The PDK used here is ASAP7 with modified .lib files: the timing, capacitance and power values were changed, while the .lef, .gds and wire RC files are unchanged. All results below are for the modified .lib, and differ from what the original PDK gives.

===== src/rtl/uart_rx_deframer_if.sv =====
// Byte handshake between the serial deframer (master) and the byte consumer (slave).
interface uart_rx_deframer_if;
  logic       rx_valid;
  logic [7:0] rx_data;
  logic       rx_ready;

  modport master (output rx_valid, output rx_data, input rx_ready);
  modport slave  (input rx_valid, input rx_data, output rx_ready);
endinterface


===== src/rtl/uart_rx_deframer.sv =====
// 8N1 asynchronous serial deframer with a one-byte holding register on a valid/ready
// byte handshake. Define UART_RX_DEFRAMER_PARITY_EN for 8E1 frames with parity checking.
module uart_rx_deframer #(
  parameter int CYCLES_PER_BIT = 434
) (
  input  logic               clk,
  input  logic               reset,
  input  logic               uart_rxd,
  uart_rx_deframer_if.master rx,
  output logic               frame_err,
  output logic               overrun
);
  localparam int CNT_W = $clog2(CYCLES_PER_BIT);
  localparam logic [CNT_W-1:0] HALF_LAST = CNT_W'(CYCLES_PER_BIT / 2 - 1);
  localparam logic [CNT_W-1:0] BIT_LAST  = CNT_W'(CYCLES_PER_BIT - 1);
  localparam logic [CNT_W-1:0] CNT_ONE   = CNT_W'(1);

  typedef enum logic [2:0] {
    WAIT_HIGH = 3'd0,
    IDLE      = 3'd1,
    START     = 3'd2,
    DATA      = 3'd3,
`ifdef UART_RX_DEFRAMER_PARITY_EN
    PARITY    = 3'd4,
`endif
    STOP      = 3'd5
  } state_t;

  state_t           state_r, state_s;
  logic [1:0]       sync_r;
  logic             rxd_s;
  logic [CNT_W-1:0] cnt_r, cnt_s;
  logic [2:0]       idx_r, idx_s;
  logic [7:0]       shift_r, shift_s;
  logic             deliver_s, fail_s, accept_s;
  logic             rx_valid_r, rx_valid_s;
  logic [7:0]       rx_data_r, rx_data_s;
  logic             frame_err_r, overrun_r, overrun_s;

`ifdef UART_RX_DEFRAMER_PARITY_EN
  function automatic logic even_parity(input logic [7:0] d);
    return ^d;
  endfunction
`endif

  assign rxd_s    = sync_r[1];
  assign accept_s = rx_valid_r && rx.rx_ready;

  // Two-flop synchronizer; resets to the idle (high) line level.
  always_ff @(posedge clk) begin
    if (reset) begin
      sync_r <= 2'b11;
    end else begin
      sync_r <= {sync_r[0], uart_rxd};
    end
  end

  // Deframer state, bit-time counter, bit index and shift register.
  always_ff @(posedge clk) begin
    if (reset) begin
      state_r <= WAIT_HIGH;
      cnt_r   <= '0;
      idx_r   <= 3'd0;
      shift_r <= 8'h00;
    end else begin
      state_r <= state_s;
      cnt_r   <= cnt_s;
      idx_r   <= idx_s;
      shift_r <= shift_s;
    end
  end

  // Next-state logic; every sample point is a terminal count of cnt.
  always_comb begin
    state_s   = state_r;
    cnt_s     = cnt_r;
    idx_s     = idx_r;
    shift_s   = shift_r;
    deliver_s = 1'b0;
    fail_s    = 1'b0;
    case (state_r)
      WAIT_HIGH: begin
        if (rxd_s) state_s = IDLE;
        else       state_s = WAIT_HIGH;
      end
      IDLE: begin
        if (!rxd_s) begin
          state_s = START;
          cnt_s   = '0;
        end else begin
          state_s = IDLE;
        end
      end
      START: begin
        if (cnt_r == HALF_LAST) begin
          cnt_s = '0;
          idx_s = 3'd0;
          // A start bit that is high again at its midpoint was a glitch.
          if (rxd_s) state_s = IDLE;
          else       state_s = DATA;
        end else begin
          cnt_s = cnt_r + CNT_ONE;
        end
      end
      DATA: begin
        if (cnt_r == BIT_LAST) begin
          cnt_s          = '0;
          shift_s[idx_r] = rxd_s;
          if (idx_r == 3'd7) begin
`ifdef UART_RX_DEFRAMER_PARITY_EN
            state_s = PARITY;
`else
            state_s = STOP;
`endif
          end else begin
            idx_s = idx_r + 3'd1;
          end
        end else begin
          cnt_s = cnt_r + CNT_ONE;
        end
      end
`ifdef UART_RX_DEFRAMER_PARITY_EN
      PARITY: begin
        if (cnt_r == BIT_LAST) begin
          cnt_s = '0;
          if (rxd_s != even_parity(shift_r)) begin
            fail_s  = 1'b1;
            state_s = WAIT_HIGH;
          end else begin
            state_s = STOP;
          end
        end else begin
          cnt_s = cnt_r + CNT_ONE;
        end
      end
`endif
      STOP: begin
        if (cnt_r == BIT_LAST) begin
          cnt_s = '0;
          if (rxd_s) begin
            deliver_s = 1'b1;
            state_s   = IDLE;
          end else begin
            // Low stop bit: wait for the line to return high so a break is one error.
            fail_s  = 1'b1;
            state_s = WAIT_HIGH;
          end
        end else begin
          cnt_s = cnt_r + CNT_ONE;
        end
      end
      default: begin
        state_s = WAIT_HIGH;
        cnt_s   = '0;
        idx_s   = 3'd0;
      end
    endcase
  end

  // Holding register: a load in the same cycle as an accept replaces the old byte.
  always_comb begin
    rx_valid_s = rx_valid_r;
    rx_data_s  = rx_data_r;
    overrun_s  = 1'b0;
    if (deliver_s) begin
      if (!rx_valid_r || accept_s) begin
        rx_valid_s = 1'b1;
        rx_data_s  = shift_r;
      end else begin
        overrun_s = 1'b1;
      end
    end else if (accept_s) begin
      rx_valid_s = 1'b0;
    end else begin
      rx_valid_s = rx_valid_r;
    end
  end

  // Registered outputs; error pulses last exactly one cycle.
  always_ff @(posedge clk) begin
    if (reset) begin
      rx_valid_r  <= 1'b0;
      rx_data_r   <= 8'h00;
      frame_err_r <= 1'b0;
      overrun_r   <= 1'b0;
    end else begin
      rx_valid_r  <= rx_valid_s;
      rx_data_r   <= rx_data_s;
      frame_err_r <= fail_s;
      overrun_r   <= overrun_s;
    end
  end

  assign rx.rx_valid = rx_valid_r;
  assign rx.rx_data  = rx_data_r;
  assign frame_err   = frame_err_r;
  assign overrun     = overrun_r;
endmodule


===== src/flat_wrapper.sv =====
// flat-port wrapper written by rule: the top's interface ports become plain ports
module uart_rx_deframer_flat 
#(
  parameter int CYCLES_PER_BIT = 434
)
  (clk, reset, uart_rxd, frame_err, overrun, rx_rx_valid, rx_rx_data, rx_rx_ready);
  uart_rx_deframer_if rx_i ();
  input  logic clk;
  input  logic reset;
  input  logic uart_rxd;
  output logic frame_err;
  output logic overrun;
  output wire logic [$bits(rx_i.rx_valid)-1:0] rx_rx_valid;
  output wire logic [$bits(rx_i.rx_data)-1:0] rx_rx_data;
  input wire logic [$bits(rx_i.rx_ready)-1:0] rx_rx_ready;
  assign rx_rx_valid = rx_i.rx_valid;
  assign rx_rx_data = rx_i.rx_data;
  assign rx_i.rx_ready = rx_rx_ready;
  uart_rx_deframer #(.CYCLES_PER_BIT(CYCLES_PER_BIT)) u_core (.clk(clk), .reset(reset), .uart_rxd(uart_rxd), .rx(rx_i), .frame_err(frame_err), .overrun(overrun));
endmodule

===== config.mk =====
export PLATFORM = asap7
export DESIGN_NAME = uart_rx_deframer_flat
export DESIGN_NICKNAME = d
export VERILOG_FILES = /design/src/rtl/uart_rx_deframer_if.sv /design/src/rtl/uart_rx_deframer.sv /design/src/flat_wrapper.sv
export SDC_FILE = /design/constraint.sdc
export NUM_CORES = 1
export LEC_CHECK = 0
export BUFFER_PORTS_ARGS = -buffer_cell BUFx4_ASAP7_75t_R
export CAP_MARGIN = 10
export CORE_MARGIN = 2.5
export CORE_UTILIZATION = 55
export CORNER = TC
export DETAILED_ROUTE_END_ITERATION = 8
export PLACE_DENSITY = 0.76
export SETUP_SLACK_MARGIN = 10.0
export SYNTH_ARGS = -nofsm -noshare
export SYNTH_HDL_FRONTEND = slang
export SYNTH_SLANG_ARGS = --single-unit
export TC_NLDM_LIB_FILES = /design/modified/asap7sc7p5t_AO_RVT_TT_nldm_211120.lib /design/modified/asap7sc7p5t_INVBUF_RVT_TT_nldm_220122.lib /design/modified/asap7sc7p5t_OA_RVT_TT_nldm_211120.lib /design/modified/asap7sc7p5t_SIMPLE_RVT_TT_nldm_211120.lib /design/modified/asap7sc7p5t_SEQ_RVT_TT_nldm_220123.lib

===== constraint.sdc =====
# times in ps, capacitances in fF
create_clock -name clk -period 440 [get_ports clk]
set_input_delay 44 -clock clk [delete_from_list [all_inputs] [get_ports clk]]
set_output_delay 44 -clock clk [all_outputs]
set_load 1 [all_outputs]

===== asap7_excerpts/config.mk =====
# From asap7/config.mk (excerpt)
# The design's config.mk overrides what is set with ?=.
export DONT_USE_CELLS          = *x1p*_ASAP7* *xp*_ASAP7*
export DONT_USE_CELLS          += SDF* ICG*
export PLACE_DENSITY ?= 0.60
export MIN_ROUTING_LAYER       ?= M2
export MIN_CLK_ROUTING_LAYER   ?= M4
export MAX_ROUTING_LAYER       ?= M7

===== asap7_excerpts/tech.lef =====
# From asap7/lef/asap7_tech_1x_201209.lef (excerpt)
LAYER M2
  TYPE ROUTING ;
  DIRECTION HORIZONTAL ;
  WIDTH 0.018 ;
  PITCH 0.045 0.036 ;
END M2
LAYER M3
  TYPE ROUTING ;
  DIRECTION VERTICAL ;
  PITCH 0.036 ;
  WIDTH 0.018 ;
END M3
LAYER M4
  TYPE ROUTING ;
  DIRECTION HORIZONTAL ;
  PITCH 0.048 ;
  WIDTH 0.024 ;
END M4
LAYER M5
  TYPE ROUTING ;
  DIRECTION VERTICAL ;
  PITCH 0.048 ;
  WIDTH 0.024 ;
END M5
LAYER M6
  TYPE ROUTING ;
  DIRECTION HORIZONTAL ;
  PITCH 0.064 ;
  WIDTH 0.032 ;
END M6
LAYER M7
  TYPE ROUTING ;
  DIRECTION VERTICAL ;
  PITCH 0.064 ;
  WIDTH 0.032 ;
  TYPE ROUTING ;
  DIRECTION VERTICAL ;
END M7
# From asap7/lef/asap7sc7p5t_28_R_1x_220121a.lef (excerpt)
SITE asap7sc7p5t
  CLASS CORE ;
  SIZE 0.054 BY 0.270 ;
END asap7sc7p5t

===== asap7_excerpts/setRC.tcl =====
# From asap7/setRC.tcl (excerpt)
# kohm/um and fF/um, for estimates until the routed wires are extracted.
set_layer_rc -layer M2 -resistance 4.62311E-02 -capacitance 1.84542E-01
set_layer_rc -layer M3 -resistance 3.63251E-02 -capacitance 1.53955E-01
set_layer_rc -layer M4 -resistance 2.03083E-02 -capacitance 1.89434E-01
set_layer_rc -layer M5 -resistance 1.93005E-02 -capacitance 1.71593E-01
set_layer_rc -layer M6 -resistance 1.18619E-02 -capacitance 1.76146E-01
set_layer_rc -layer M7 -resistance 1.25311E-02 -capacitance 1.47030E-01
set_wire_rc -signal -resistance 3.23151E-02 -capacitance 1.73323E-01
set_wire_rc -clock -resistance 5.13971E-02 -capacitance 1.44549E-01

===== asap7_excerpts/modified/cells.lib =====
/* modified .lib: these are not the original PDK's values */
/* Excerpt of the modified library that the flow read. It holds, for a selection of cell families,
   the type with the most total area after synthesis (run 1). Some cells of the worst setup path
   after layout (run 1) are included. Some of that path's arcs have their delay table, with only the
   index points near the path's slews and loads. The other tables are samples, cut to their first
   index points. All files have the units and conditions of the first. Other cells, attributes and
   tables are omitted. */
/* /design/modified/asap7sc7p5t_AO_RVT_TT_nldm_211120.lib (modified) */
library (asap7sc7p5t_AO_RVT_TT_nldm_211120) {
  delay_model : table_lookup;
  capacitive_load_unit (1,ff);
  leakage_power_unit : "1pW";
  time_unit : "1ps";
  voltage_unit : "1V";
  nom_voltage : 0.7;
  lu_table_template (delay_template_7x7_x1) {
    variable_1 : input_net_transition;
    variable_2 : total_output_net_capacitance;
  }
  cell (AO21x1_ASAP7_75t_R) {
    area : 0.08748;
    leakage_power () {
      value : 145.6;
    }
    pin (Y) {
      direction : output;
      function : "(A1 * A2) + (B)";
      timing () {
        related_pin : "A1";
        timing_sense : positive_unate;
        timing_type : combinational;
        cell_rise (delay_template_7x7_x1) {
          index_1 ("5, 10, 20");
          index_2 ("0.72, 1.44");
          values ( \
            "14.3042, 17.1118", \
            "15.2547, 18.0609", \
            "17.0006, 19.8098" \
          );
        }
      }
    }
    pin (A1) {
      direction : input;
      capacitance : 0.544905;
    }
    pin (A2) {
      direction : input;
      capacitance : 0.55862;
    }
    pin (B) {
      direction : input;
      capacitance : 0.559322;
    }
  }
}
/* /design/modified/asap7sc7p5t_INVBUF_RVT_TT_nldm_220122.lib (modified) */
library (asap7sc7p5t_INVBUF_RVT_TT_nldm_211120) {
  lu_table_template (delay_template_7x7_x1) {
    variable_1 : input_net_transition;
    variable_2 : total_output_net_capacitance;
  }
  power_lut_template (power_template_7x7_x1) {
    variable_1 : input_transition_time;
    variable_2 : total_output_net_capacitance;
  }
  cell (BUFx2_ASAP7_75t_R) {
    area : 0.0729;
    leakage_power () {
      value : 300.137;
    }
    pin (Y) {
      direction : output;
      function : "A";
      timing () {
        related_pin : "A";
        timing_sense : positive_unate;
        timing_type : combinational;
        cell_rise (delay_template_7x7_x1) {
          index_1 ("5, 10, 20");
          index_2 ("1.44, 2.88, 5.76");
          values ( \
            "13.0257, 15.576, 20.1715", \
            "14.393, 16.8897, 21.5695", \
            "16.8779, 19.3914, 23.9667" \
          );
        }
      }
    }
    pin (A) {
      direction : input;
      capacitance : 0.45948;
    }
  }
  cell (INVx1_ASAP7_75t_R) {
    area : 0.04374;
    leakage_power () {
      value : 84.412;
    }
    pin (Y) {
      direction : output;
      function : "!A";
      internal_power () {
        related_pin : "A";
        rise_power (power_template_7x7_x1) {
          index_1 ("5, 10, 20");
          index_2 ("0.72, 1.44, 2.88");
          values ( \
            "0.114281, 0.117272, 0.119292", \
            "0.109263, 0.112084, 0.112948", \
            "0.107503, 0.109286, 0.112831" \
          );
        }
      }
    }
    pin (A) {
      direction : input;
      capacitance : 0.557935;
    }
  }
  cell (INVx3_ASAP7_75t_R) {
    area : 0.0729;
    pin (Y) {
      direction : output;
      function : "!A";
      timing () {
        related_pin : "A";
        timing_sense : negative_unate;
        timing_type : combinational;
        cell_fall (delay_template_7x7_x1) {
          index_1 ("80, 160");
          index_2 ("2.88, 5.76");
          values ( \
            "15.1086, 21.1174", \
            "19.693, 27.9919" \
          );
        }
      }
    }
    pin (A) {
      direction : input;
      capacitance : 1.59017;
    }
  }
}
/* /design/modified/asap7sc7p5t_OA_RVT_TT_nldm_211120.lib (modified) */
library (asap7sc7p5t_OA_RVT_TT_nldm_211120) {
  lu_table_template (delay_template_7x7_x1) {
    variable_1 : input_net_transition;
    variable_2 : total_output_net_capacitance;
  }
  power_lut_template (power_template_7x7_x1) {
    variable_1 : input_transition_time;
    variable_2 : total_output_net_capacitance;
  }
  cell (OA211x2_ASAP7_75t_R) {
    area : 0.11664;
    leakage_power () {
      value : 361.257;
    }
    pin (Y) {
      direction : output;
      function : "(A1 * B * C) + (A2 * B * C)";
      timing () {
        related_pin : "A1";
        timing_sense : positive_unate;
        timing_type : combinational;
        cell_rise (delay_template_7x7_x1) {
          index_1 ("5, 10");
          index_2 ("1.44, 2.88, 5.76");
          values ( \
            "21.6208, 25.0617, 30.8065", \
            "22.7789, 26.224, 31.9621" \
          );
        }
      }
      internal_power () {
        related_pin : "C";
        when : "(!A1 * A2 * B)";
        rise_power (power_template_7x7_x1) {
          index_1 ("5, 10");
          index_2 ("1.44, 2.88");
          values ( \
            "0.09305, 0.0961064", \
            "0.0920754, 0.0952007" \
          );
        }
      }
    }
    pin (A1) {
      direction : input;
      capacitance : 0.561306;
    }
    pin (A2) {
      direction : input;
      capacitance : 0.594444;
    }
    pin (B) {
      direction : input;
      capacitance : 0.452884;
    }
    pin (C) {
      direction : input;
      capacitance : 0.465122;
    }
  }
}
/* /design/modified/asap7sc7p5t_SIMPLE_RVT_TT_nldm_211120.lib (modified) */
library (asap7sc7p5t_SIMPLE_RVT_TT_nldm_211120) {
  lu_table_template (delay_template_7x7_x1) {
    variable_1 : input_net_transition;
    variable_2 : total_output_net_capacitance;
  }
  cell (AND3x2_ASAP7_75t_R) {
    area : 0.10206;
    pin (Y) {
      direction : output;
      function : "(A * B * C)";
      timing () {
        related_pin : "B";
        timing_sense : positive_unate;
        timing_type : combinational;
        cell_fall (delay_template_7x7_x1) {
          index_1 ("10, 20, 40");
          index_2 ("1.44, 2.88");
          values ( \
            "19.9778, 22.9757", \
            "23.7762, 26.8637", \
            "30.2645, 33.4728" \
          );
        }
      }
    }
    pin (A) {
      direction : input;
      capacitance : 0.560935;
    }
    pin (B) {
      direction : input;
      capacitance : 0.523265;
    }
    pin (C) {
      direction : input;
      capacitance : 0.554908;
    }
  }
  cell (AND4x1_ASAP7_75t_R) {
    area : 0.10206;
    leakage_power () {
      value : 111.475;
    }
    pin (Y) {
      direction : output;
      function : "(A * B * C * D)";
    }
    pin (A) {
      direction : input;
      capacitance : 0.564889;
    }
    pin (B) {
      direction : input;
      capacitance : 0.524895;
    }
    pin (C) {
      direction : input;
      capacitance : 0.521839;
    }
    pin (D) {
      direction : input;
      capacitance : 0.53939;
    }
  }
  cell (NAND2x1_ASAP7_75t_R) {
    area : 0.08748;
    leakage_power () {
      value : 148.714;
    }
    pin (Y) {
      direction : output;
      function : "(!A) + (!B)";
      timing () {
        related_pin : "A";
        timing_sense : negative_unate;
        timing_type : combinational;
        cell_rise (delay_template_7x7_x1) {
          index_1 ("5, 10, 20");
          index_2 ("0.72, 1.44, 2.88");
          values ( \
            "12.0374, 15.4759, 22.1824", \
            "14.0273, 17.5786, 24.2628", \
            "18.2708, 21.7552, 28.5222" \
          );
        }
      }
    }
    pin (A) {
      direction : input;
      capacitance : 1.0892;
    }
    pin (B) {
      direction : input;
      capacitance : 1.08936;
    }
  }
  cell (NOR2x1_ASAP7_75t_R) {
    area : 0.08748;
    leakage_power () {
      value : 101.758;
    }
    pin (Y) {
      direction : output;
      function : "(!A * !B)";
      timing () {
        related_pin : "A";
        timing_sense : negative_unate;
        timing_type : combinational;
        cell_rise (delay_template_7x7_x1) {
          index_1 ("5, 10, 20");
          index_2 ("0.72, 1.44");
          values ( \
            "9.49606, 12.3667", \
            "11.0345, 13.9278", \
            "13.4771, 16.6966" \
          );
        }
      }
    }
    pin (A) {
      direction : input;
      capacitance : 1.01137;
    }
    pin (B) {
      direction : input;
      capacitance : 1.02735;
    }
  }
  cell (OR3x1_ASAP7_75t_R) {
    area : 0.08748;
    leakage_power () {
      value : 180.779;
    }
    pin (Y) {
      direction : output;
      function : "(A) + (B) + (C)";
      timing () {
        related_pin : "B";
        timing_sense : positive_unate;
        timing_type : combinational;
        cell_fall (delay_template_7x7_x1) {
          index_1 ("40, 80");
          index_2 ("0.72, 1.44");
          values ( \
            "43.5991, 48.065", \
            "51.8951, 56.5889" \
          );
        }
      }
    }
    pin (A) {
      direction : input;
      capacitance : 0.603339;
    }
    pin (B) {
      direction : input;
      capacitance : 0.564123;
    }
    pin (C) {
      direction : input;
      capacitance : 0.564415;
    }
  }
  cell (OR3x2_ASAP7_75t_R) {
    area : 0.10206;
    pin (Y) {
      direction : output;
      function : "(A) + (B) + (C)";
      timing () {
        related_pin : "B";
        timing_sense : positive_unate;
        timing_type : combinational;
        cell_fall (delay_template_7x7_x1) {
          index_1 ("10, 20");
          index_2 ("2.88, 5.76, 11.52");
          values ( \
            "48.672, 56.8112, 70.3973", \
            "51.5926, 59.7488, 73.3531" \
          );
        }
      }
    }
    pin (A) {
      direction : input;
      capacitance : 0.603289;
    }
    pin (B) {
      direction : input;
      capacitance : 0.562134;
    }
    pin (C) {
      direction : input;
      capacitance : 0.592079;
    }
  }
  cell (OR5x1_ASAP7_75t_R) {
    area : 0.11664;
    pin (Y) {
      direction : output;
      function : "(A) + (B) + (C) + (D) + (E)";
      timing () {
        related_pin : "E";
        timing_sense : positive_unate;
        timing_type : combinational;
        cell_fall (delay_template_7x7_x1) {
          index_1 ("20, 40");
          index_2 ("5.76, 11.52");
          values ( \
            "88.6585, 113.912", \
            "92.6345, 117.878" \
          );
        }
      }
    }
    pin (A) {
      direction : input;
      capacitance : 0.526994;
    }
    pin (B) {
      direction : input;
      capacitance : 0.47906;
    }
    pin (C) {
      direction : input;
      capacitance : 0.477366;
    }
    pin (D) {
      direction : input;
      capacitance : 0.478009;
    }
    pin (E) {
      direction : input;
      capacitance : 0.516063;
    }
  }
  cell (XNOR2x2_ASAP7_75t_R) {
    area : 0.16038;
    leakage_power () {
      value : 352.44;
    }
    pin (Y) {
      direction : output;
      function : "(A * B) + (!A * !B)";
      timing () {
        related_pin : "A";
        timing_sense : positive_unate;
        timing_type : combinational;
        when : "B";
        cell_rise (delay_template_7x7_x1) {
          index_1 ("5, 10, 20");
          index_2 ("1.44, 2.88");
          values ( \
            "16.9815, 19.8474", \
            "17.8769, 20.7424", \
            "19.6202, 22.4762" \
          );
        }
      }
    }
    pin (A) {
      direction : input;
      capacitance : 0.748944;
    }
    pin (B) {
      direction : input;
      capacitance : 0.724068;
    }
  }
}
/* /design/modified/asap7sc7p5t_SEQ_RVT_TT_nldm_220123.lib (modified) */
library (asap7sc7p5t_SEQ_RVT_TT_nldm_220123) {
  lu_table_template (delay_template_7x7) {
    variable_1 : input_net_transition;
    variable_2 : total_output_net_capacitance;
  }
  power_lut_template (passive_power_template_7x1) {
    variable_1 : input_transition_time;
  }
  cell (DFFHQNx1_ASAP7_75t_R) {
    area : 0.2916;
    leakage_power () {
      value : 379.066;
    }
    pin (QN) {
      direction : output;
      function : "IQN";
      timing () {
        related_pin : "CLK";
        timing_sense : non_unate;
        timing_type : rising_edge;
        cell_rise (delay_template_7x7) {
          index_1 ("20, 40");
          index_2 ("1.44, 2.88, 5.76");
          values ( \
            "78.8817, 89.9144, 108.411", \
            "86.3918, 97.4325, 115.923" \
          );
        }
      }
    }
    pin (CLK) {
      direction : input;
      capacitance : 0.564936;
      internal_power () {
        when : "(!D * !QN)";
        fall_power (passive_power_template_7x1) {
          index_1 ("5, 10, 20");
          values ( \
            "0.533668, 0.530477, 0.524991" \
          );
        }
      }
    }
    pin (D) {
      direction : input;
      capacitance : 0.664998;
    }
    ff (IQN,IQNN) {
      clocked_on : "CLK";
      next_state : "!D";
    }
  }
}

The following results are with the modified .lib, not the original.
**Word level (Yosys, flattened, before mapping)**

Index checks and enable logic that the tools add are counted.

- Add/subtract/negate cells: 2
- $lt $le $gt $ge: 2
- Equality and inequality tests: 14
- Multiplexer cells: 27
- Bitwise gates (word level): 5
- Reduce and logical (&&, ||, !) cells: 16

Operators by type and width:

| cell | number |
|---|---|
| 9-bit case mux with 4 select lines | 1 |
| 9-bit 2-to-1 mux | 3 |
| 3-bit 2-to-1 mux | 7 |
| 3-bit case mux with 5 select lines | 1 |
| 1-bit 2-to-1 mux | 10 |
| 9-bit by 1-bit adder with 9-bit output, second input constant | 1 |
| 9-bit by 8-bit equality test with 1-bit output, second input constant | 1 |
| 9-bit equality test, second input constant | 1 |
| 3-bit case mux with 3 select lines | 1 |
| 8-bit bitwise mux | 1 |
| 2-bit by 1-bit != test with 1-bit output, second input constant | 4 |
| 2-bit AND reduction | 4 |
| 4-bit AND reduction | 2 |
| 3-bit by 2-bit equality test with 1-bit output, second input constant | 2 |
| 3-bit equality test, second input constant | 2 |
| 2-bit != test, second input constant | 3 |
| 3-bit OR reduction | 2 |
| 1-bit inverter | 5 |
| 3-bit by 4-bit less-than comparator with 1-bit output, second input constant | 1 |
| 2-bit 2-to-1 mux | 2 |
| 2-bit OR reduction | 2 |
| 3-bit by 1-bit adder with 3-bit output, second input constant | 1 |
| 1-bit demux with 3-bit select | 1 |
| 3-bit by 1-bit equality test with 1-bit output, second input constant | 1 |
| 6 further kinds | 7 |

- Bits in registers: 36
- Bits of input ports: 4
- Output and inout bits: 11
- Logic and storage cells: 75

**Longest topological paths before layout**

Gate-level depths: netlist (run 1).

- Depth in word-level cells: 5
- Gate-level depth with buffers: 8

**Worst setup path after synthesis (run 1)**

OpenSTA, ideal clock, no wires.

- Path type: register to register
- Start point: register u_core.cnt_r[6]
- End point: register u_core.rx_data_r[1], in the netlist u_core.rx.rx_data[1]
- Setup time: 25.7 ps
- Data arrival time: 286.6 ps
- Slack: 127.7 ps
- Cell stages (with the launch flop): 8
- Path through: DFFHQNx1 INVx1 OR4x1 OR4x1 BUFx2 BUFx3 NAND2x1 OA211x2

- Cells in the longest elaborated chain, start to end: 4

Ends and longest elaborated chain:

| element | RTL line | source |
|---|---|---|
| start, declared | uart_rx_deframer.sv:32 | `logic [CNT_W-1:0] cnt_r, cnt_s;` |
| start signal, assigned | uart_rx_deframer.sv:67 | `cnt_r <= cnt_s;` |
| 9-bit equality test | uart_rx_deframer.sv:138 | `if (cnt_r == BIT_LAST) begin` |
| 1-bit 2-to-1 mux | uart_rx_deframer.sv:138 |  |
| 1-bit 2-to-1 mux | uart_rx_deframer.sv:81 | `case (state_r)` |
| 2-bit AND reduction (no source line) | - |  |
| end signal, assigned | uart_rx_deframer.sv:188 | `rx_data_r <= rx_data_s;` |
| end, declared | uart_rx_deframer.sv:37 | `logic [7:0] rx_data_r, rx_data_s;` |

Every way passes these cells.
A chain may end at the register's enable or synchronous reset.

**Worst setup path in the final report (run 1)**

- Start point: register u_core.state_r[2]
- End point: register u_core.shift_r[4]

- Cells in the longest elaborated chain, start to end: 2

Ends and longest elaborated chain:

| element | RTL line | source |
|---|---|---|
| start, declared | uart_rx_deframer.sv:29 | `state_t state_r, state_s;` |
| start signal, assigned | uart_rx_deframer.sv:66 | `state_r <= state_s;` |
| 3-bit by 2-bit equality test with 1-bit output | uart_rx_deframer.sv:81 |  |
| 2-bit AND reduction (no source line) | - |  |
| end signal, assigned | uart_rx_deframer.sv:69 | `shift_r <= shift_s;` |
| end, declared | uart_rx_deframer.sv:34 | `logic [7:0] shift_r, shift_s;` |

Every way passes these cells.

**The excerpt's cells in the synthesized netlist (run 1)**

Cells by type:

| cell | number | total area (um^2) |
|---|---|---|
| DFFHQNx1 | 36 | 10.498 |
| OA211x2 | 25 | 2.916 |
| INVx1 | 36 | 1.575 |
| NAND2x1 | 16 | 1.400 |
| OR3x1 | 12 | 1.050 |
| AND4x1 | 10 | 1.021 |
| BUFx2 | 9 | 0.656 |
| XNOR2x2 | 4 | 0.642 |
| OR5x1 | 4 | 0.467 |
| AO21x1 | 5 | 0.437 |
| NOR2x1 | 4 | 0.350 |
| AND3x2 | 3 | 0.306 |
| OR3x2 | 1 | 0.102 |
| INVx3 | 1 | 0.073 |
| types not in the excerpt (19) | 54 | 5.861 |
| total | 220 | 27.352 |

**Cell delays on the worst setup path of the routed design (run 1)**

With extracted wires. A load is pins plus wire; the timer also models wire resistance, so a delay can differ from the table's value at that load.

- Path type: register to register
- Clock arrival at the launching flip-flop: 39.7 ps

Arc by arc:

| cell | pins | transitions | wire delay to the input (ps) | input transition (ps) | load (fF) | cell delay (ps) | output arrival (ps) |
|---|---|---|---|---|---|---|---|
| DFFHQNx1 | CLK->QN | rise->rise | 0.0 | 29.1 | 5.21 | 108.1 | 147.8 |
| INVx3 | A->Y | rise->fall | 0.3 | 80.7 | 3.28 | 15.9 | 164.0 |
| OR3x2 | B->Y | fall->fall | 0.2 | 19.0 | 4.43 | 55.5 | 219.8 |
| OR5x1 | E->Y | fall->fall | 0.4 | 33.0 | 5.90 | 91.6 | 311.7 |
| OR3x1 | B->Y | fall->fall | 0.7 | 66.1 | 0.88 | 50.0 | 362.4 |
| AND3x2 | B->Y | fall->fall | 0.1 | 17.4 | 1.04 | 21.9 | 384.4 |

- Data arrival time: 384.5 ps
- Data required time: 477.2 ps
- Slack: 92.7 ps

The following results are with the modified .lib, not the original.
==> impl_metrics.json, run 1 <==
{
  "status": "finished clean",
  "die_h_um": 12.1,
  "dieArea_um2": 145,
  "cts_resized": 0,
  "grt_pass1_wl_um": 771,
  "cts_tree": "done",
  "synth_seq_cells": 36,
  "grt_pass1_vias": 1668,
  "die_w_um": 12.1,
  "highest_layer": "M5",
  "htreeDepth": 2,
  "crit_chain": "INVx3 > OR3x2 > OR5x1 > OR3x1 > AND3x2",
  "max-vdd-ir-drop_uv": 1280,
  "max_slew_margin": 0.477,
  "yosys-top-cells-area": "DFFHQNx1 (38%), OA211x2 (11%), INVx1 (5.8%)",
  "setup_viol": 0,
  "crit_path_start": "u_core.state_r[2]",
  "avgRoutedWirePerCell_um": 1.66,
  "whs_ps": 5.37,
  "antenna_left": 0,
  "yosys_warnings": 1,
  "clock_latency_ps": 40,
  "most-common-layout-cells": "INVx1 (36), DFFHQNx1 (36), OA211x2 (25)",
  "leakage_nw": 50.8,
  "m3WireLength_um": 230,
  "critPathLaunchType": "flip-flop",
  "clockBufferDepth": 2,
  "clkTransAtPathRegs_ps": 29,
  "drive_gt1_frac": 0.323,
  "yosysTopAreaCell": "DFFHQNx1",
  "syn_inst": 220,
  "clock_sinks": 36,
  "stdcell_area_um2": 29.7,
  "core.rowCount": 25,
  "cpPeakStageDelay_ps": 108,
  "yosysTopAreaCellShare": 0.384,
  "postCtsSetupBuffers": 0,
  "drtPass1Iterations": 4,
  "clock.fmax_mhz": 2880,
  "viasPerCell": 6.63,
  "initial_core_util": 0.582,
  "wl_m2_um": 193,
  "coreArea_um2": 47.0,
  "finalHoldViolCount": 0,
  "setup_slack_ps": 92.7,
  "maxSlewViolCount": 0,
  "worst-endpoint-arrival_ps": 385,
  "total_power_uw": 144,
  "tns_ps": 0,
  "gr-total-overflow": 0,
  "min_path_type": "in -> reg",
  "reg2reg_from": "u_core.state_r[2]",
  "vias": 1850,
  "drcViolationCount": 0,
  "cpMaxStageDelayCell": "DFFHQNx1",
  "grt_max_degree": 35,
  "drt_iter0_markers": 94,
  "synth_nets": 224,
  "layout_min_cycle_time_ps": 347,
  "synth_seq_area_share": 0.384,
  "syn2layout_area_growth_pct": 8.53,
  "routed_wl_um": 463,
  "fillers": 242,
  "path_class": "reg -> reg",
  "dpl-instance-area_um2": 29.1,
  "drv_cap": 0,
  "powerDensity_mw_per_mm2": 4850,
  "dpl.hpwl_um": 349,
  "clock-root-buffer": "BUFx2",
  "clock_skew_ps": 3.80,
  "synth_area_per_cell_um2": 0.124,
  "io_buffers": 14,
  "place.gp.congestion": 0.508,
  "rsz0062_at_grt": "no",
  "nNetsFinal": 232,
  "cp_max_fo": 7,
  "num_io_pins": 15,
  "synth_area_um2": 27.4,
  "cp.required_ps": 477,
  "insertedDiodeCount": 0,
  "min_from": "reset",
  "post-route-period-util": 0.789,
  "synth_cell_types": 33,
  "grtUsageTotal": 0.0390,
  "hold_buffers": 0,
  "worstMarginPinSlew_ps": 167,
  "cp-end-kind": "flip-flop",
  "route.m4.wl_um": 32,
  "cts_buffers": 5,
  "post-place-ws_ps": 100
}
## worst paths after layout
| path | slack [ps] | depth (start not counted) | endpoint |
|---|---|---|---|
| setup reg to reg | 93 | 5 | u_core.shift_r[4] |
| hold / removal | 5 | 2 | u_core.state_r[2] |
| hold reg to reg | 65 | 1 | u_core.sync_r[1] |
| setup / recovery | 93 | 5 | u_core.shift_r[4] |
## state kept, by name (all words and copies together) (netlist names)
| signal | flops |
|---|---|
| u_core.state_r | 3 |
| u_core.idx_r | 3 |
| u_core.shift_r | 8 |
| u_core.rx.rx_data | 8 |
| u_core.overrun | 1 |
| u_core.rx.rx_valid | 1 |
| u_core.frame_err | 1 |
| u_core.cnt_r | 9 |
| u_core.sync_r | 2 |
## cell usage after synthesis
library cell   n
AND3x2         3
AO21x1         5
OAI22x1        1
BUFx6f         1
NOR2x1         4
AO221x1        3
DFFHQNx1      36
OR3x1         12
OR2x2          5
BUFx2          9
OR5x1          4
AND4x1        10
BUFx3          3
NAND3x1        1
BUFx4f         2
AND2x2         5
AND3x1         8
NAND2x1       16
XOR2x2         1
OAI21x1        7
AND5x1         1
XNOR2x2        4
AO32x1         1
OA221x2        1
INVx2          1
NOR3x1         1
OR4x1          8
OA21x2         3
INVx3          1
AOI21x1        1
OA211x2       25
OR3x2          1
INVx1         36
## layout make-up
class / instances / area [um2] / share of cell area
tap: 50 / 1.46 / 0.0491
inverter: 38 / 1.71 / 0.0575
clock inverter: 3 / 0.204 / 0.00688
clock buffer: 5 / 0.365 / 0.0123
timing repair buffer: 16 / 1.60 / 0.0540
sequential: 36 / 10.5 / 0.354
multi-input combinational: 131 / 13.9 / 0.467
## where the power goes
| part | internal, mW | total [mW] | leakage [nW] | switching [mW] |
|---|---|---|---|---|
| clock network | 0.00790 | 0.0439 | 1.09 | 0.0360 |
| logic | 0.00235 | 0.00921 | 36.7 | 0.00683 |
| registers | 0.0901 | 0.0910 | 13.0 | 0.000810 |
| total | 0.100 | 0.144 | 50.8 | 0.0437 |
## stage by stage
stage | instances | util
after CTS | 279 | 0.631
after floorplan | 220 | -
after detailed placement | 271 | 0.619
final | 279 | 0.631
after global placement | 271 | 0.619
after global routing | 279 | 0.631
## routing by layer
layer  track usage  vias to the layer above
M7               0                        -
M6               0                        0
M5         0.00827                        0
M4          0.0149                       10
M3          0.0743                       72
M2          0.0907                      986
M1               -                      782
## logic make-up (layout without fill, tap and decap cells)
group | Yosys count | count (layout) | share of synthesized area
flip-flops | 36 | 36 | 0.384
buffers and inverters | 53 | 62 | 0.110
AO/OA/AOI/OAI | 47 | 47 | 0.202
XOR/XNOR | 5 | 5 | 0.0293
AND/OR/NAND/NOR | 79 | 79 | 0.275
## worst max-delay path, delay by kind of cell (launching register included)
family / cells / cell delay (ps)
buffers and inverters: 1 / 16
flip-flops: 1 / 108
AND/OR/NAND/NOR: 4 / 219
Note: power is estimated with default switching activity, not from simulation.
==> inputs of run 2 (changes only) <==
--- a/config.mk
+++ b/config.mk
@@ -8,10 +8,10 @@
 export BUFFER_PORTS_ARGS = -buffer_cell BUFx4_ASAP7_75t_R
 export CAP_MARGIN = 10
 export CORE_MARGIN = 2.5
-export CORE_UTILIZATION = 55
+export CORE_UTILIZATION = 54
 export CORNER = TC
 export DETAILED_ROUTE_END_ITERATION = 8
-export PLACE_DENSITY = 0.76
+export PLACE_DENSITY = 0.77
 export SETUP_SLACK_MARGIN = 10.0
 export SYNTH_ARGS = -nofsm -noshare
 export SYNTH_HDL_FRONTEND = slang
==> constraint.sdc (replaced) <==
# times in ps, capacitances in fF
create_clock -name clk -period 315 [get_ports clk]
set_input_delay 31.5 -clock clk [delete_from_list [all_inputs] [get_ports clk]]
set_output_delay 31.5 -clock clk [all_outputs]
set_load 1 [all_outputs]
The following results are with the modified .lib, not the original.
==> impl_metrics.json, run 2 (same netlist as run 1, synthesis figures left out) <==
{
  "critPathLaunchType": "flip-flop",
  "htreeDepth": 2,
  "multiInputGateArea_um2": 13.9,
  "max-vdd-ir-drop_uv": 1820,
  "clock_skew_ps": 5.02,
  "setup_slack_ps": 11.7,
  "setup_viol": 0,
  "clockPowerShare": 0.320,
  "most-common-layout-cells": "INVx1 (36), DFFHQNx1 (36), OA211x2 (25)",
  "cp_max_fo": 5,
  "path_common_cell": "OR4x1",
  "seqCellArea_um2": 10.5,
  "clock-root-buffer": "BUFx2",
  "place_inst": 287,
  "grt_max_degree": 28,
  "tns_ps": 0,
  "cp-end-kind": "flip-flop",
  "powerDensity_mw_per_mm2": 6600,
  "fillers": 257,
  "power_frac_comb": 0.070,
  "grt_pass1_vias": 1812,
  "drtPass1Iterations": 4,
  "crit_chain": "INVx3 > OR3x2 > OR4x1 > OR4x1 > OA211x2",
  "vias": 1986,
  "seq_power_share": 0.610,
  "p_int_uw": 143,
  "regMostFlops": "u_core.cnt_r",
  "clock_latency_ps": 41,
  "initial_core_util": 0.573,
  "clock.fmax_mhz": 3300,
  "grtUsageTotal": 0.0391,
  "worstMarginPinSlew_ps": 138,
  "max_slew_margin": 0.570,
  "insertedDiodeCount": 0,
  "leakage_nw": 59.2,
  "whs_ps": 3.00,
  "worst-endpoint-arrival_ps": 339,
  "status": "finished clean",
  "finalHoldViolCount": 0,
  "post-route-period-util": 0.963,
  "cp.required_ps": 351,
  "p_sw_frac": 0.313,
  "drcViolationCount": 0,
  "wl_m2_um": 183,
  "place.gp.congestion": 0.497,
  "largest_register_ffs": 9,
  "min_path_type": "in -> reg",
  "dpl.hpwl_um": 350,
  "io_buffers": 14,
  "die_w_um": 12.1,
  "coreArea_um2": 47.7,
  "clockBufferDepth": 2,
  "avgRoutedWirePerCell_um": 1.57,
  "dieArea_um2": 147,
  "viasPerCell": 6.66,
  "cts_buffers": 5,
  "drv_cap": 0,
  "cpMaxStageDelayCell": "DFFHQNx1",
  "drive_gt1_frac": 0.375,
  "rsz0062_at_grt": "no",
  "path_class": "reg -> reg",
  "route.m4.wl_um": 38,
  "highest_layer": "M5",
  "num_io_pins": 15,
  "syn2layout_area_growth_pct": 15.0,
  "maxSlewViolCount": 0,
  "nNetsFinal": 251,
  "antenna_left": 0,
  "instances_no_fill": 298,
  "post-place-ws_ps": 10.1,
  "clkTransAtPathRegs_ps": 30,
  "gr-total-overflow": 0,
  "cts_tree": "done",
  "m3WireLength_um": 237,
  "routed_wl_um": 468,
  "clock_sinks": 36,
  "grt_pass1_wl_um": 773,
  "p_switching_uw": 65.0,
  "drt_iter0_markers": 52,
  "total_power_uw": 208,
  "die_h_um": 12.1,
  "core.rowCount": 25,
  "layout_min_cycle_time_ps": 303,
  "cpPeakStageDelay_ps": 89
}
## run 2: changes by cell type in the layout (fill, tap and decap cells not counted), sizes merged
cell	previous run	this run
BUF	21	40
## run 2: cell type report
type / instances / area share
multi-input cells: 131 / 0.440
well taps: 50 / 0.0464
inverters: 38 / 0.0542
clock inverters: 3 / 0.00834
flip-flops and latches: 36 / 0.334
repair buffers: 35 / 0.105
clock buffers: 5 / 0.0116
## run 2: timing repair
action,4_1_cts,5_1_grt
setup buffers,0,2
hold buffers,1,0
gates resized for setup,1,2
pin swaps,0,5
endpoints found under the hold margin,1,0
setup endpoints to repair,4,10
## run 2: power by group through the flow
stage	Clock (mW)	Combinational, mW	Sequential (mW)
floorplan	0	0.0124	0.132
global route	0.0710	0.0154	0.127
CTS	0.0677	0.0143	0.127
global placement	0	0.0141	0.132
finish	0.0665	0.0145	0.127
detailed placement	0	0.0141	0.132
## run 2: metrics by stage
step / utilization / instance area, um2
detailed placement: 0.639 / 30.5
finish: 0.659 / 31.4
CTS: 0.654 / 31.2
global placement: 0.639 / 30.5
global route: 0.659 / 31.4
floorplan: - / 27.4
## run 2: final timing paths
| check | depth (start not counted) | to | slack (ps) | start |
|---|---|---|---|---|
| max | 5 | u_core.shift_r[1] | 12 | u_core.state_r[2] |
| min | 3 | u_core.state_r[2] | 3 | reset |
| max reg2reg | 5 | u_core.shift_r[1] | 12 | u_core.state_r[2] |
| min reg2reg | 1 | u_core.sync_r[1] | 65 | u_core.sync_r[0] |
## run 2: metal layers
layer  track usage  vias to the layer above
M1               -                      820
M2          0.0797                     1048
M3          0.0820                      103
M4          0.0161                       15
M5          0.0101                        0
M6               0                        0
M7               0                        -
## run 2: worst max-delay path, delay by kind of cell, from the launching register on
| family | cells | cell delay, ps |
|---|---|---|
| simple gates | 3 | 165 |
| flops | 1 | 89 |
| compound gates | 1 | 31 |
| buf+inv | 1 | 12 |
==> inputs of run 3 (changes only) <==
--- a/config.mk
+++ b/config.mk
@@ -7,11 +7,10 @@
 export LEC_CHECK = 0
 export BUFFER_PORTS_ARGS = -buffer_cell BUFx4_ASAP7_75t_R
 export CAP_MARGIN = 10
-export CORE_MARGIN = 2.5
-export CORE_UTILIZATION = 54
+export CORE_MARGIN = 1.5
+export CORE_UTILIZATION = 39
 export CORNER = TC
 export DETAILED_ROUTE_END_ITERATION = 8
-export PLACE_DENSITY = 0.77
 export SETUP_SLACK_MARGIN = 10.0
 export SYNTH_ARGS = -nofsm -noshare
 export SYNTH_HDL_FRONTEND = slang
The following results are with the modified .lib, not the original.
==> impl_metrics.json, run 3 (same netlist as run 1, synthesis figures left out) <==
{
  "core.rowCount": 30,
  "dpl.hpwl_um": 346,
  "dieArea_um2": 129,
  "viasPerCell": 6.32,
  "total_power_uw": 205,
  "antenna_left": 0,
  "clockBufferDepth": 2,
  "powerDensity_mw_per_mm2": 6340,
  "grt_pass1_wl_um": 785,
  "place.gp.congestion": 0.514,
  "maxSlewViolCount": 0,
  "worst-path-buf-inv": 2,
  "avgRoutedWirePerCell_um": 1.54,
  "num_io_pins": 15,
  "drive_gt1_frac": 0.388,
  "clock_sinks": 36,
  "routed_wl_um": 484,
  "cpPeakStageDelay_ps": 81,
  "regMostFlops": "u_core.cnt_r",
  "grtUsageTotal": 0.0473,
  "cts_tree": "done",
  "cp.required_ps": 353,
  "cp_max_fo": 4,
  "die_w_um": 11.4,
  "fillers": 356,
  "gr-total-overflow": 0,
  "drv_cap": 0,
  "nNetsFinal": 258,
  "grt_pass1_vias": 1810,
  "worst-endpoint-arrival_ps": 338,
  "insertedDiodeCount": 0,
  "grt_max_degree": 22,
  "cts_buffers": 5,
  "rsz0062_at_grt": "no",
  "clock_latency_ps": 41,
  "drtPass1Iterations": 2,
  "largest_register_ffs": 9,
  "layout_min_cycle_time_ps": 299,
  "initial_core_util": 0.406,
  "tns_ps": 0,
  "clock_skew_ps": 3.99,
  "setup_viol": 0,
  "io_buffers": 14,
  "min_path_type": "in -> reg",
  "die_h_um": 11.4,
  "final_common_cell": "INVx1",
  "cp-end-kind": "flip-flop",
  "htreeDepth": 2,
  "finalHoldViolCount": 0,
  "clock.fmax_mhz": 3340,
  "leakage_nw": 62.1,
  "crit_family": "simple AND/OR/NAND/NOR gates",
  "worstMarginPinSlew_ps": 76.1,
  "syn2layout_area_growth_pct": 18.0,
  "coreArea_um2": 67.4,
  "path_class": "reg -> reg",
  "path_common_cell": "OR4x1",
  "clkTransAtPathRegs_ps": 28,
  "drcViolationCount": 0,
  "post-route-period-util": 0.951,
  "crit_chain": "BUFx3 > INVx3 > OR3x2 > OR4x1 > OR4x1 > OA211x2",
  "drt_iter0_markers": 69,
  "critPathLaunchType": "flip-flop",
  "status": "finished clean",
  "max_slew_margin": 0.762,
  "vias": 1990,
  "cpMaxStageDelayCell": "DFFHQNx1",
  "most-common-layout-cells": "INVx1 (37), DFFHQNx1 (36), OA211x2 (25), BUFx3 (25), NAND2x1 (16)",
  "max-vdd-ir-drop_uv": 1490,
  "clock-root-buffer": "BUFx2"
}
[run 3: changes by cell type in the layout (fill, tap and decap cells not counted)]
cell   previous run  this run
INVx5             1         0
BUFx3            19        25
INVx1            36        37
BUFx2             6         7
[run 3: area by class of cell]
cell class                      instances  area, um2  share of cell area
Clock buffer                            5      0.365              0.0113
Sequential cell                        36       10.5               0.325
Clock inverter                          3      0.204             0.00632
Inverter                               38       1.71              0.0528
Tap cell                               60       1.75              0.0542
Timing Repair Buffer                   42       3.91               0.121
Multi-Input combinational cell        131       13.9               0.429
[run 3: worst register-to-register path, delay by kind of cell (launching register included)]
kind / cells / stage delay (ps)
AO/OA/AOI/OAI: 1 / 31
AND/OR/NAND/NOR: 3 / 160
flip-flops: 1 / 81
buffers and inverters: 2 / 25
[run 3: worst paths after layout]
kind | cells past startpoint | from | slack, ps | to
setup / recovery | 6 | u_core.state_r[2] | 16 | u_core.shift_r[0]
hold / removal | 3 | reset | 5 | u_core.state_r[2]
setup reg to reg | 6 | u_core.state_r[2] | 16 | u_core.shift_r[0]
hold reg to reg | 1 | u_core.sync_r[0] | 65 | u_core.sync_r[1]
[run 3: metrics by stage]
step                      worst slack, ps  std cells  hold WS, ps  cell area, um2   util
final                                15.5        315         4.80            32.3  0.479
after global routing                 10.5        315         1.83            32.3  0.479
after CTS                            14.1        308         3.16            31.7  0.470
after detailed placement             12.9        299         45.1            31.0  0.461
after global placement               12.4        299         44.8            31.0  0.461
after floorplan                      10.1        220         40.6            27.4      -
[run 3: repair_timing]
| item | in CTS | in global routing |
|---|---|---|
| setup endpoints to repair | 0 | 10 |
| hold buffers | 1 | 0 |
| setup buffers | 0 | 6 |
| gates resized for setup | 0 | 0 |
| hold endpoints to repair | 1 | 0 |
[run 3: power breakdown]
| part | switching, mW | internal, mW |
|---|---|---|
| combinational | 0.0108 | 0.00421 |
| clock | 0.0519 | 0.0113 |
| sequential | 0.000388 | 0.126 |
| total | 0.0631 | 0.141 |
[run 3: metal layers]
| metal | global-route usage | share of wire | wire [um] |
|---|---|---|---|
| M2 | 0.105 | 0.41 | 199 |
| M3 | 0.0917 | 0.49 | 238 |
| M4 | 0.0175 | 0.070 | 34 |
| M5 | 0.0167 | 0.023 | 11 |
| M6 | 0 | 0 | 0 |
| M7 | 0 | 0 | 0 |
